--- config.mk ---
export PLATFORM = ihp-sg13g2
export DESIGN_NAME = mult_arbiter_flat
export DESIGN_NICKNAME = d
export VERILOG_FILES = /design/src/rtl/mult_arbiter_if.sv /design/src/rtl/mult_arbiter.sv /design/src/flat_wrapper.sv
export SDC_FILE = /design/constraint.sdc
export NUM_CORES = 1
export LEC_CHECK = 0
export BUFFER_PORTS_ARGS = -buffer_cell sg13g2_buf_2
export CORE_ASPECT_RATIO = 1.4
export CORE_MARGIN = 20
export CORE_UTILIZATION = 50
export CTS_BUF_LIST = sg13g2_buf_16
export DETAILED_ROUTE_END_ITERATION = 6
export PLACE_DENSITY_LB_ADDON = 0.1
export REMOVE_ABC_BUFFERS = 1
export SYNTH_ARGS = -nofsm -noshare
export SYNTH_HDL_FRONTEND = slang
export SYNTH_SLANG_ARGS = --single-unit
export TNS_END_PERCENT = 50
--- constraint.sdc ---
create_clock -name clk -period 1.4 [get_ports clk]
set_input_delay 0.07 -clock clk [delete_from_list [all_inputs] [get_ports clk]]
set_output_delay 0.07 -clock clk [all_outputs]
set_load 0.05 [all_outputs]
--- src/rtl/mult_arbiter_if.sv ---
// Bundle between the requesters, the shared multiplier and mult_arbiter.
//   req_valid/req_a/req_b  : per-requester request and packed 4-bit operands (slot i at [4i+3:4i])
//   req_ready              : one-hot accept pulse back to the granted requester
//   resp_valid/resp_id/resp_c : one-cycle response pulse, owner index and signed 8-bit product
//   busy                   : arbiter is not idle
//   mult_start/mult_a/mult_b : start pulse and operands towards the multiplier
//   mult_c                 : product from the multiplier
// Modport slave is the arbiter view; master is the requester/multiplier side.
interface mult_arbiter_if #(
  parameter int unsigned N = 4
) ();
  logic [N-1:0]   req_valid;
  logic [4*N-1:0] req_a;
  logic [4*N-1:0] req_b;
  logic [N-1:0]   req_ready;
  logic           resp_valid;
  logic [2:0]     resp_id;
  logic [7:0]     resp_c;
  logic           busy;
  logic           mult_start;
  logic [3:0]     mult_a;
  logic [3:0]     mult_b;
  logic [7:0]     mult_c;

  modport slave (
    input  req_valid, req_a, req_b, mult_c,
    output req_ready, resp_valid, resp_id, resp_c, busy, mult_start, mult_a, mult_b
  );

  modport master (
    output req_valid, req_a, req_b, mult_c,
    input  req_ready, resp_valid, resp_id, resp_c, busy, mult_start, mult_a, mult_b
  );
endinterface

--- src/rtl/mult_arbiter.sv ---
// Round-robin arbiter/sequencer sharing one sequential 4x4 signed multiplier among N requesters.
// One operation in flight: accept in IDLE, pulse mult_start in ISSUE, count MULT_LAT cycles in
// WAIT, capture the product, then present it for one cycle in RESP tagged with the owner index.
//   clk  : rising-edge clock
//   rst  : synchronous active-high reset
//   bus  : mult_arbiter_if.slave (requests, responses, multiplier operands/product, busy)
module mult_arbiter #(
  parameter int unsigned N        = 4,
  parameter int unsigned MULT_LAT = 10,
  parameter int unsigned CW       = 4
) (
  input logic           clk,
  input logic           rst,
  mult_arbiter_if.slave bus
);

  typedef enum logic [1:0] {StIdle, StIssue, StWait, StResp} state_e;

  state_e        state_q, state_d;
  logic [2:0]    rr_ptr_q, rr_ptr_d;
  logic [2:0]    cur_id_q, cur_id_d;
  logic [2:0]    resp_id_q, resp_id_d;
  logic [3:0]    op_a_q, op_a_d;
  logic [3:0]    op_b_q, op_b_d;
  logic [CW-1:0] cnt_q, cnt_d;
  logic [7:0]    resp_c_q, resp_c_d;

  logic          found_hi, found_lo, found;
  logic [2:0]    win_hi, win_lo, win;
  logic [3:0]    sel_a, sel_b;
  logic [N-1:0]  ready;
  logic          drive_ops;

  // Winner search: first valid strictly above rr_ptr, otherwise the lowest valid at or below it,
  // which is the same as an upward search from rr_ptr+1 wrapping at N-1.
  always_comb begin
    found_hi = 1'b0;
    found_lo = 1'b0;
    win_hi   = '0;
    win_lo   = '0;
    for (int j = 0; j < int'(N); j++) begin
      if (bus.req_valid[j]) begin
        if (3'(j) > rr_ptr_q) begin
          if (!found_hi) begin
            found_hi = 1'b1;
            win_hi   = 3'(j);
          end
        end else if (!found_lo) begin
          found_lo = 1'b1;
          win_lo   = 3'(j);
        end
      end
    end
    found = found_hi | found_lo;
    win   = found_hi ? win_hi : win_lo;
  end

  // Operand mux and one-hot accept. Accept is suppressed while rst is high so a requester never
  // sees a grant for a request the reset edge will discard.
  always_comb begin
    sel_a = '0;
    sel_b = '0;
    ready = '0;
    for (int j = 0; j < int'(N); j++) begin
      if (3'(j) == win) begin
        sel_a    = bus.req_a[4*j +: 4];
        sel_b    = bus.req_b[4*j +: 4];
        ready[j] = (state_q == StIdle) && found && !rst;
      end
    end
  end

  always_comb begin
    state_d   = state_q;
    rr_ptr_d  = rr_ptr_q;
    cur_id_d  = cur_id_q;
    resp_id_d = resp_id_q;
    op_a_d    = op_a_q;
    op_b_d    = op_b_q;
    cnt_d     = cnt_q;
    resp_c_d  = resp_c_q;
    unique case (state_q)
      StIdle: begin
        if (found) begin
          rr_ptr_d = win;
          cur_id_d = win;
          op_a_d   = sel_a;
          op_b_d   = sel_b;
          state_d  = StIssue;
        end
      end
      StIssue: begin
        cnt_d   = CW'(MULT_LAT);
        state_d = StWait;
      end
      StWait: begin
        cnt_d = cnt_q - CW'(1);
        // Counter reaching 1 marks the cycle in which mult_c first holds the product.
        if (cnt_q == CW'(1)) begin
          resp_c_d  = bus.mult_c;
          resp_id_d = cur_id_q;
          state_d   = StResp;
        end
      end
      StResp: begin
        state_d = StIdle;
      end
      default: state_d = StIdle;
    endcase
  end

  always_ff @(posedge clk) begin
    if (rst) begin
      state_q   <= StIdle;
      rr_ptr_q  <= 3'(N - 1);
      cur_id_q  <= '0;
      resp_id_q <= '0;
      op_a_q    <= '0;
      op_b_q    <= '0;
      cnt_q     <= '0;
      resp_c_q  <= '0;
    end else begin
      state_q   <= state_d;
      rr_ptr_q  <= rr_ptr_d;
      cur_id_q  <= cur_id_d;
      resp_id_q <= resp_id_d;
      op_a_q    <= op_a_d;
      op_b_q    <= op_b_d;
      cnt_q     <= cnt_d;
      resp_c_q  <= resp_c_d;
    end
  end

  // Outputs decode the registered state only (besides the accept pulse).
  assign drive_ops      = (state_q == StIssue) || (state_q == StWait);
  assign bus.req_ready  = ready;
  assign bus.busy       = (state_q != StIdle);
  assign bus.mult_start = (state_q == StIssue);
  assign bus.mult_a     = drive_ops ? op_a_q : '0;
  assign bus.mult_b     = drive_ops ? op_b_q : '0;
  assign bus.resp_valid = (state_q == StResp);
  assign bus.resp_id    = resp_id_q;
  assign bus.resp_c     = resp_c_q;

endmodule

--- src/flat_wrapper.sv ---
// flat-port wrapper written by rule: the top's interface ports become plain ports
module mult_arbiter_flat 
#(
  parameter int unsigned N        = 4,
  parameter int unsigned MULT_LAT = 10,
  parameter int unsigned CW       = 4
)
  (clk, rst, bus_req_valid, bus_req_a, bus_req_b, bus_mult_c, bus_req_ready, bus_resp_valid, bus_resp_id, bus_resp_c, bus_busy, bus_mult_start, bus_mult_a, bus_mult_b);
  mult_arbiter_if #(.N(N)) bus_i ();
  input logic clk;
  input logic rst;
  input wire logic [$bits(bus_i.req_valid)-1:0] bus_req_valid;
  input wire logic [$bits(bus_i.req_a)-1:0] bus_req_a;
  input wire logic [$bits(bus_i.req_b)-1:0] bus_req_b;
  input wire logic [$bits(bus_i.mult_c)-1:0] bus_mult_c;
  output wire logic [$bits(bus_i.req_ready)-1:0] bus_req_ready;
  output wire logic [$bits(bus_i.resp_valid)-1:0] bus_resp_valid;
  output wire logic [$bits(bus_i.resp_id)-1:0] bus_resp_id;
  output wire logic [$bits(bus_i.resp_c)-1:0] bus_resp_c;
  output wire logic [$bits(bus_i.busy)-1:0] bus_busy;
  output wire logic [$bits(bus_i.mult_start)-1:0] bus_mult_start;
  output wire logic [$bits(bus_i.mult_a)-1:0] bus_mult_a;
  output wire logic [$bits(bus_i.mult_b)-1:0] bus_mult_b;
  assign bus_i.req_valid = bus_req_valid;
  assign bus_i.req_a = bus_req_a;
  assign bus_i.req_b = bus_req_b;
  assign bus_i.mult_c = bus_mult_c;
  assign bus_req_ready = bus_i.req_ready;
  assign bus_resp_valid = bus_i.resp_valid;
  assign bus_resp_id = bus_i.resp_id;
  assign bus_resp_c = bus_i.resp_c;
  assign bus_busy = bus_i.busy;
  assign bus_mult_start = bus_i.mult_start;
  assign bus_mult_a = bus_i.mult_a;
  assign bus_mult_b = bus_i.mult_b;
  mult_arbiter #(.N(N), .MULT_LAT(MULT_LAT), .CW(CW)) u_core (.clk(clk), .rst(rst), .bus(bus_i));
endmodule
==> results of run 1 <==
[area by class of cell]
| type | count | area (µm²) | share of cell area (%) |
|---|---|---|---|
| flip-flops and latches | 28 | 1372 | 34.12 |
| inverters | 6 | 32.66 | 0.8123 |
| clock buffers | 5 | 226.8 | 5.641 |
| repair buffers | 84 | 769.3 | 19.13 |
| multi-input cells | 129 | 1410 | 35.06 |
| tie cells | 29 | 210.5 | 5.235 |
[layout by cell type (no fill, tap or decap), types with 3 or more instances in the layout]
master    netlist  layout
mux2_1         27      27
nor2b_1         5       5
buf_16          0       5
nor2_1         12      12
or2_1           3       3
a22oi_1         9       9
inv_1           6       6
nand2_1        20      20
buf_1           6      10
dfrbpq_1       28      28
buf_2           3      71
and2_1         22      22
o21ai_1         9       9
tiehi           1      28
a21oi_1         7       7
[logic make-up after synthesis]
group                  count (synthesis)  synth area share, %
and+or+nand+nor                       74                21.80
muxes                                 27                16.81
AOI/OAI and AO/OA                     28                9.765
other                                  2               0.4982
buffers and inverters                 16                4.048
DFF                                   28                47.08
[worst max path at each step]
stage | cells after the start | from | endpoint | slack [ps]
after global placement | 7 | u_core.rr_ptr_q[1] | u_core.op_a_q[0] | 180
final | 6 | u_core.rr_ptr_q[1] | bus_req_ready[0] | 100
after global routing | 6 | u_core.rr_ptr_q[1] | bus_req_ready[0] | 6
after detailed placement | 8 | u_core.rr_ptr_q[1] | u_core.op_a_q[1] | 170
after CTS | 6 | u_core.rr_ptr_q[1] | bus_req_ready[0] | 60
after floorplan | 6 | u_core.rr_ptr_q[1] | u_core.op_a_q[0] | -240
[state kept, by name (all words and copies together), names as in the netlist]
register	flops
u_core.op_a_q	4
u_core.state_q	2
u_core.op_b_q	4
u_core.cur_id_q	2
u_core.rr_ptr_q	2
u_core.cnt_q	4
u_core.bus.resp_c	8
u_core.bus.resp_id	2
[metrics by stage]
step                      hold WS [ps]  instance area, µm²  setup TNS [ps]
after floorplan                  122.7                3025           -2756
after global placement           272.9                3774               0
after detailed placement         273.2                3774               0
after CTS                        126.9                4001               0
after global routing             129.7                4021               0
final                            132.4                4021               0
[what timing repair did]
item	4_1_cts	5_1_grt
setup buffers	0	2
gates resized for setup	0	2
endpoints found under the setup margin	0	3
[routing by layer]
metal	vias up	global-route usage [%]	wire, µm
Metal3	16	10.47	2810
Metal2	597	15.35	3278
Metal5	-	0	0
Metal4	0	0	50
Metal1	803	-	-
[report_power, final]
| part | total [mW] | internal, mW | switching [mW] |
|---|---|---|---|
| Combinational | 0.445 | 0.201 | 0.245 |
| Sequential | 1.23 | 1.19 | 0.0372 |
| Clock | 0.739 | 0.520 | 0.219 |
[worst reg2reg max path, stage by stage (launching register included)]
cell	delay (ps)
dfrbpq_1	240
nand2b_1	100
a21oi_1	60
o21ai_1	140
buf_8	120
buf_2	140
mux2_1	180
a22oi_1	80
nand2_1	70
==> flow_metrics.env, run 1 <==
export IMPL_status="completed"
export IMPL_rsz0062_at_grt="false"
export IMPL_num_tap_cells=0
export IMPL_htreeDepth=2
export IMPL_fin_nets=329
export IMPL_cpPeakStageDelay_ps=260
export IMPL_clock_skew_ps=1.097
export IMPL_period_share_pct=93.04
export IMPL_areaGrowthSynthToFinish_pct=37.98
export IMPL_crit_fanout=7
export IMPL_drt_initial_drc_count=60
export IMPL_crit_buf_inv=1
export IMPL_ff2ff_setup_slack_ps=160
export IMPL_die_area_um2=13620
export IMPL_critical_path_top_delay_family="simple AND/OR/NAND/NOR gates"
export IMPL_synth_area_um2=2914
export IMPL_clkLatencyLatePin_ps=130
export IMPL_grt_usage_pct=6.316
export IMPL_cts_root_buf="buf_16"
export IMPL_nFillCells=275
export IMPL_place_congestion=0.5521
export IMPL_start_util_pct=52.11
export IMPL_grt_pass1_vias=1453
export IMPL_path_cells="a21o_1, nand3_1, o21ai_1, and3_2, nor2b_1, buf_4"
export IMPL_power_density_nw_per_um2=599.7
export IMPL_clk_pin_slew_ps=20
export IMPL_detail_route_antenna_nets=0
export IMPL_synth_area_top_cells="dfrbpq_1, mux2_1, and2_1"
export IMPL_clock_sinks=28
export IMPL_power_mw=2.411
export IMPL_critical_path_reg2reg_startpoint="u_core.rr_ptr_q[1]"
export IMPL_core_rowCount=23
export IMPL_path_class="flop to primary output"
export IMPL_rr_endpoint="u_core.op_a_q[1]"
export IMPL_cp_arrival_ps=1230
export IMPL_clk_path_buf_depth=2
export IMPL_timing_final_ws_setup_ps=97.37
export IMPL_synth_common_cells="dfrbpq_1, mux2_1, and2_1"
export IMPL_grt_max_degree=9
export IMPL_core_area_um2=5592
export IMPL_drv_fanout=0
export IMPL_hp_class="input pin to flop"
export IMPL_grt_overflow=0
export IMPL_synth_distinct_cells=26
export IMPL_critPathSlowestCell="and3_2"
export IMPL_grt_pass1_wl_um=9151
export IMPL_finalWorstPathRequiredPeriod_ps=1303
export IMPL_post_place_ws_ps=173.5
export IMPL_dp_cells=274
export IMPL_start_kind="flop"
export IMPL_via_count=1416
export IMPL_synth_seq_area_share_pct=47.08
export IMPL_syn_instance_count=175
export IMPL_antenna_found_initial=0
export IMPL_cts_tree="built"
export IMPL_post_synth_top_count_cell="dfrbpq_1"
export IMPL_min_from="rst"
export IMPL_maxCapViolations=0
export IMPL_postCtsHoldBufs=0
export IMPL_whs_path_depth=2
export IMPL_yosysTopAreaCellShare_pct=47.08
export IMPL_hold_end="u_core.cur_id_q[1]"
export IMPL_die_x_um=104.5
export IMPL_worst_ep_required_time_ps=1330
export IMPL_yosysTopAreaCell="dfrbpq_1"
export IMPL_die_y_um=130.3
export IMPL_vias_per_cell=5.039
export IMPL_avgSynthCellArea_um2=16.65
export IMPL_fmax_mhz=767.7
export IMPL_fin_util_pct=71.90
export IMPL_synthFlopType="dfrbpq_1"
export IMPL_drt_pass1_iterations=4
export IMPL_worst_slew_pin_transition_ps=271.1
export IMPL_endpoint_kind="primary output"
export IMPL_antenna_cells=0
export IMPL_hpwl_um=5155
export IMPL_yosysWarnings=1
export IMPL_finalMaxSlewViolations=0
export IMPL_layoutNonFillerInstCount=281
export IMPL_p_leak_nw=122.6
export IMPL_slew_headroom_pct=89.19
export IMPL_port_buffers=70
export IMPL_layout_drive_gt1_share_pct=29.18
export IMPL_vdd_drop_max_mv=9.132
export IMPL_setup_violations_final=0
export IMPL_cts_buffers_inserted=5
export IMPL_drc=0
export IMPL_routed_wl_um=6139
export IMPL_avgRoutedWirePerCell_um=21.85
export IMPL_pin_count=72
export IMPL_hold_viol=0
export IMPL_yosys_register_bits=28
export IMPL_reg2reg_depth=8
Power figures use the tool's default switching activity.
==> run 2: changes to the inputs <==
- CORE_ASPECT_RATIO: 1.4 -> 0.75
==> flow_metrics.env, run 2 (synthesis gave the netlist of run 1 again) <==
export IMPL_finalWorstPathRequiredPeriod_ps=1298
export IMPL_grt_pass1_wl_um=9748
export IMPL_cts_buffers_inserted=5
export IMPL_hold_viol=0
export IMPL_critical_path_reg2reg_startpoint="u_core.rr_ptr_q[1]"
export IMPL_dp_cells=277
export IMPL_critical_path_top_delay_family="simple AND/OR/NAND/NOR gates"
export IMPL_cts_root_buf="buf_16"
export IMPL_maxCapViolations=0
export IMPL_nFillCells=252
export IMPL_slew_headroom_pct=91.38
export IMPL_crit_buf_inv=1
export IMPL_grt_pass1_vias=1477
export IMPL_antenna_found_initial=0
export IMPL_hp_class="input pin to flop"
export IMPL_htreeDepth=2
export IMPL_vdd_drop_max_mv=4.561
export IMPL_pin_count=72
export IMPL_die_y_um=106.1
export IMPL_cp_arrival_ps=1230
export IMPL_drc=0
export IMPL_worstSetupEndpoint="bus_req_ready[0]"
export IMPL_fin_nets=330
export IMPL_placedInstanceArea_um2=3776
export IMPL_layoutNonFillerInstCount=282
export IMPL_start_util_pct=54.85
export IMPL_finalMaxSlewViolations=0
export IMPL_die_x_um=128.2
export IMPL_core_rowCount=16
export IMPL_worst_ep_required_time_ps=1330
export IMPL_clock_sinks=28
export IMPL_num_tap_cells=0
export IMPL_die_area_um2=13600
export IMPL_clk_path_buf_depth=2
export IMPL_hpwl_um=5340
export IMPL_final_cell_area_um2=4004
export IMPL_crit_fanout=8
export IMPL_final_common_cell="buf_2"
export IMPL_p_leak_nw=108.0
export IMPL_postCtsHoldBufs=0
export IMPL_antenna_cells=0
export IMPL_worst_slew_pin_transition_ps=216.0
export IMPL_cpPeakStageDelay_ps=270
export IMPL_ff2ff_setup_slack_ps=120
export IMPL_drt_pass1_iterations=4
export IMPL_clkLatencyLatePin_ps=140
export IMPL_fmax_mhz=770.6
export IMPL_postCtsSetupBuffers=0
export IMPL_port_buffers=70
export IMPL_areaGrowthSynthToFinish_pct=37.42
export IMPL_cp_num_cells=6
export IMPL_rsz0062_at_grt="false"
export IMPL_detail_route_antenna_nets=0
export IMPL_path_class="flop to primary output"
export IMPL_routed_wl_um=6307
export IMPL_path_cells="a21o_1, nand3_1, o21ai_1, and3_2, nor2b_1, buf_2"
export IMPL_core_area_um2=5313
export IMPL_clock_skew_ps=1.138
export IMPL_clk_pin_slew_ps=20
export IMPL_grt_usage_pct=6.635
export IMPL_setup_violations_final=0
export IMPL_final_cell_mix="buf_2, dfrbpq_1, tiehi"
export IMPL_power_density_nw_per_um2=600.2
export IMPL_endpoint_kind="primary output"
export IMPL_largest_reg_flops=8
export IMPL_grt_max_degree=9
export IMPL_grt_overflow=0
export IMPL_avgRoutedWirePerCell_um=22.37
export IMPL_critPathLaunch="u_core.rr_ptr_q[1]"
export IMPL_rr_endpoint="u_core.op_a_q[1]"
export IMPL_drt_initial_drc_count=73
export IMPL_layout_drive_gt1_share_pct=28.37
export IMPL_start_kind="flop"
export IMPL_via_count=1431
export IMPL_cts_tree="built"
export IMPL_status="completed"
export IMPL_period_share_pct=92.70
export IMPL_critPathSlowestCell="and3_2"
export IMPL_reg2reg_depth=7
export IMPL_vias_per_cell=5.074
export IMPL_drv_fanout=0
export IMPL_place_congestion=0.5299
[run 2: cell count changes in the layout (fill, tap and decap cells not counted)]
cell / previous run / this run
buf_4: 2 / 1
buf_8: 1 / 0
buf_1: 10 / 13
[run 2: layer usage]
metal	track usage [%]	part of all wire, %	wire length, µm
Metal2	17.42	58	3633
Metal5	0	0	0
Metal3	10.06	41	2590
Metal4	0	1.3	83
[run 2: worst min path at each step]
stage          start  slack, ps  cells after the start                 end
6_report         rst        110                      2  u_core.cur_id_q[1]
5_1_grt          rst        110                      2  u_core.cur_id_q[1]
3_3_place_gp     rst        250                      2  u_core.cur_id_q[1]
2_1_floorplan    rst        120                      1     u_core.cnt_q[2]
3_5_place_dp     rst        250                      2  u_core.cur_id_q[1]
4_1_cts          rst        100                      2  u_core.cur_id_q[1]
[run 2: where the power goes]
part	switching [mW]	total, mW	internal (mW)
sequential	0.0370	1.23	1.19
clock	0.217	0.737	0.520
combinational	0.248	0.440	0.192
total	0.502	2.40	1.90
[run 2: layout make-up]
type	instances	area, µm²	share of cell area (%)
tie	29	210.5	5.256
clock buffer	5	226.8	5.664
sequential	28	1372	34.25
multi-input combinational	129	1410	35.21
timing repair buffer	85	753.0	18.80
inverter	6	32.66	0.8156
[run 2: repair_timing]
action	4_1_cts	5_1_grt
resized for setup	0	2
hold endpoints to repair	0	0
endpoints found under the setup margin	0	3
[run 2: per-stage QoR]
stage | util [%] | TNS, ps | hold slack, ps | total power, mW | worst slack (ps)
after floorplan | - | -2756 | 122.7 | 1.528 | -242.7
after CTS | 75.34 | 0 | 103.0 | 2.415 | 51.83
after global placement | 71.07 | 0 | 245.9 | 1.662 | 183.0
final | 75.38 | 0 | 108.1 | 2.404 | 102.2
after detailed placement | 71.07 | 0 | 249.4 | 1.673 | 139.4
after global routing | 75.38 | 0 | 106.8 | 2.491 | 1.986
[run 2: worst reg2reg max path: stages, from the launching register on]
cell,delay [ps]
dfrbpq_1,240
nand2b_1,100
a21oi_1,60
o21ai_1,150
buf_1,230
mux2_1,220
a22oi_1,90
nand2_1,60
==> run 3: changes to the inputs <==
- CORE_UTILIZATION: 50 -> 35
==> flow_metrics.env, run 3 (synthesis gave the netlist of run 1 again) <==
export IMPL_vdd_drop_max_mv=5.763
export IMPL_path_cells="mux2_1, a22oi_1, o21ai_1, buf_2, buf_8, buf_1, nor2b_1, buf_2"
export IMPL_rr_endpoint="u_core.op_b_q[2]"
export IMPL_routed_wl_um=6374
export IMPL_grt_overflow=0
export IMPL_grt_busiest_layer="Metal2"
export IMPL_port_buffers=70
export IMPL_hpwl_um=5325
export IMPL_endpoint_kind="primary output"
export IMPL_start_util_pct=36.67
export IMPL_cts_tree="built"
export IMPL_maxCapViolations=0
export IMPL_core_area_um2=7947
export IMPL_critPathSlowestCell="dfrbpq_1"
export IMPL_cpPeakStageDelay_ps=240
export IMPL_pin_count=72
export IMPL_clk_pin_slew_ps=20
export IMPL_worst_ep_required_time_ps=1330
export IMPL_hold_viol=0
export IMPL_drt_initial_drc_count=31
export IMPL_finalWorstPathRequiredPeriod_ps=1303
export IMPL_crit_fanout=8
export IMPL_regArea_um2=1372
export IMPL_power_density_nw_per_um2=597.6
export IMPL_cp_arrival_ps=1230
export IMPL_final_common_cell="buf_2"
export IMPL_nFillCells=489
export IMPL_ff2ff_setup_slack_ps=160
export IMPL_fmax_mhz=767.3
export IMPL_antenna_found_initial=0
export IMPL_fin_nets=334
export IMPL_clkLatencyLatePin_ps=140
export IMPL_metal2Wirelength_um=3817
export IMPL_die_y_um=119.0
export IMPL_postCtsHoldBufs=0
export IMPL_clock_sinks=28
export IMPL_via_count=1420
export IMPL_multi_input_area_um2=1410
export IMPL_rsz0062_at_grt="false"
export IMPL_htreeDepth=2
export IMPL_grt_pass1_vias=1499
export IMPL_grt_use_metal3_pct=7.275
export IMPL_placedInstanceArea_um2=3787
export IMPL_wl_metal3_um=2513
export IMPL_wl_metal4_um=43
export IMPL_reg2reg_depth=8
export IMPL_die_x_um=145.4
export IMPL_grt_pass1_wl_um=9705
export IMPL_finalMaxSlewViolations=0
export IMPL_grt_usage_pct=4.984
export IMPL_drt_pass1_iterations=4
export IMPL_critical_path_reg2reg_startpoint="u_core.rr_ptr_q[1]"
export IMPL_worst_slew_pin_transition_ps=236.7
export IMPL_use_metal4_pct=0
export IMPL_cts_buffers_inserted=5
export IMPL_vias_per_cell=4.965
export IMPL_grt_max_degree=9
export IMPL_power_mw=2.418
export IMPL_place_congestion=0.5101
export IMPL_areaGrowthSynthToFinish_pct=38.85
export IMPL_layout_drive_gt1_share_pct=28.67
export IMPL_num_tap_cells=0
export IMPL_drc=0
export IMPL_hp_class="input pin to flop"
export IMPL_worstSetupEndpoint="bus_req_ready[0]"
export IMPL_core_rowCount=20
export IMPL_setup_violations_final=0
export IMPL_crit_top_cell="buf_2"
export IMPL_p_leak_nw=263.3
export IMPL_clk_path_buf_depth=2
export IMPL_cp_num_cells=8
export IMPL_avgRoutedWirePerCell_um=22.29
export IMPL_final_cell_mix="buf_2, dfrbpq_1, tiehi"
export IMPL_largest_reg_flops=8
export IMPL_path_class="flop to primary output"
export IMPL_clock_skew_ps=2.693
export IMPL_die_area_um2=17300
export IMPL_period_share_pct=93.09
export IMPL_critPathLaunch="u_core.rr_ptr_q[1]"
export IMPL_drv_fanout=0
export IMPL_detail_route_antenna_nets=0
export IMPL_slew_headroom_pct=90.56
export IMPL_metal2_usage_pct=13.55
export IMPL_critical_path_top_delay_family="buffers and inverters"
export IMPL_antenna_cells=0
export IMPL_cts_root_buf="buf_16"
export IMPL_crit_buf_inv=4
export IMPL_final_cell_area_um2=4046
export IMPL_status="completed"
export IMPL_start_kind="flop"
## run 3: changes by cell type in the layout (fill, tap and decap cells not counted)
cell | previous run | this run
buf_1 | 13 | 15
buf_2 | 71 | 73
buf_4 | 1 | 0
buf_8 | 0 | 1
## run 3: cell type report
cell class	count	share of cell area, %
inverter	6	0.8072
clock buffer	5	5.605
tie	29	5.202
sequential	28	33.90
timing repair buffer	89	19.64
multi-input combinational	129	34.84
## run 3: per-stage QoR
step | TNS [ps] | hold WS, ps | cells | utilization (%) | worst slack, ps
after floorplan | -2756 | 122.7 | 192 | - | -242.7
after global placement | 0 | 269.4 | 277 | 47.65 | 193.9
after detailed placement | 0 | 270.0 | 277 | 47.65 | 130.9
after CTS | 0 | 123.2 | 282 | 50.50 | 38.80
after global routing | 0 | 133.2 | 286 | 50.91 | 11.23
final | 0 | 122.7 | 286 | 50.91 | 96.74
## run 3: repair_timing
| action | in CTS | in global routing |
|---|---|---|
| setup buffers | 0 | 4 |
| gates resized for setup | 0 | 2 |
| setup endpoints to repair | 0 | 4 |
## run 3: how the worst min path moves through the flow
| stage | slack (ps) | from | cells after the start | endpoint |
|---|---|---|---|---|
| 2_1_floorplan | 120 | rst | 1 | u_core.cnt_q[2] |
| 3_3_place_gp | 270 | rst | 2 | u_core.cur_id_q[1] |
| 3_5_place_dp | 270 | rst | 2 | u_core.cur_id_q[1] |
| 4_1_cts | 120 | rst | 2 | u_core.cur_id_q[1] |
| 5_1_grt | 130 | rst | 2 | u_core.cur_id_q[1] |
| 6_report | 120 | rst | 2 | u_core.cur_id_q[1] |
## run 3: routing by layer
metal   vias to the layer above  part of all wire (%)
Metal5                        -                     0
Metal4                        0                  0.67
Metal3                       11                    39
Metal2                      595                    60
Metal1                      814                     -
## run 3: power by group
part / switching [mW] / internal (mW)
registers: 0.0364 / 1.19
logic: 0.247 / 0.205
clock network: 0.220 / 0.520
total: 0.503 / 1.91
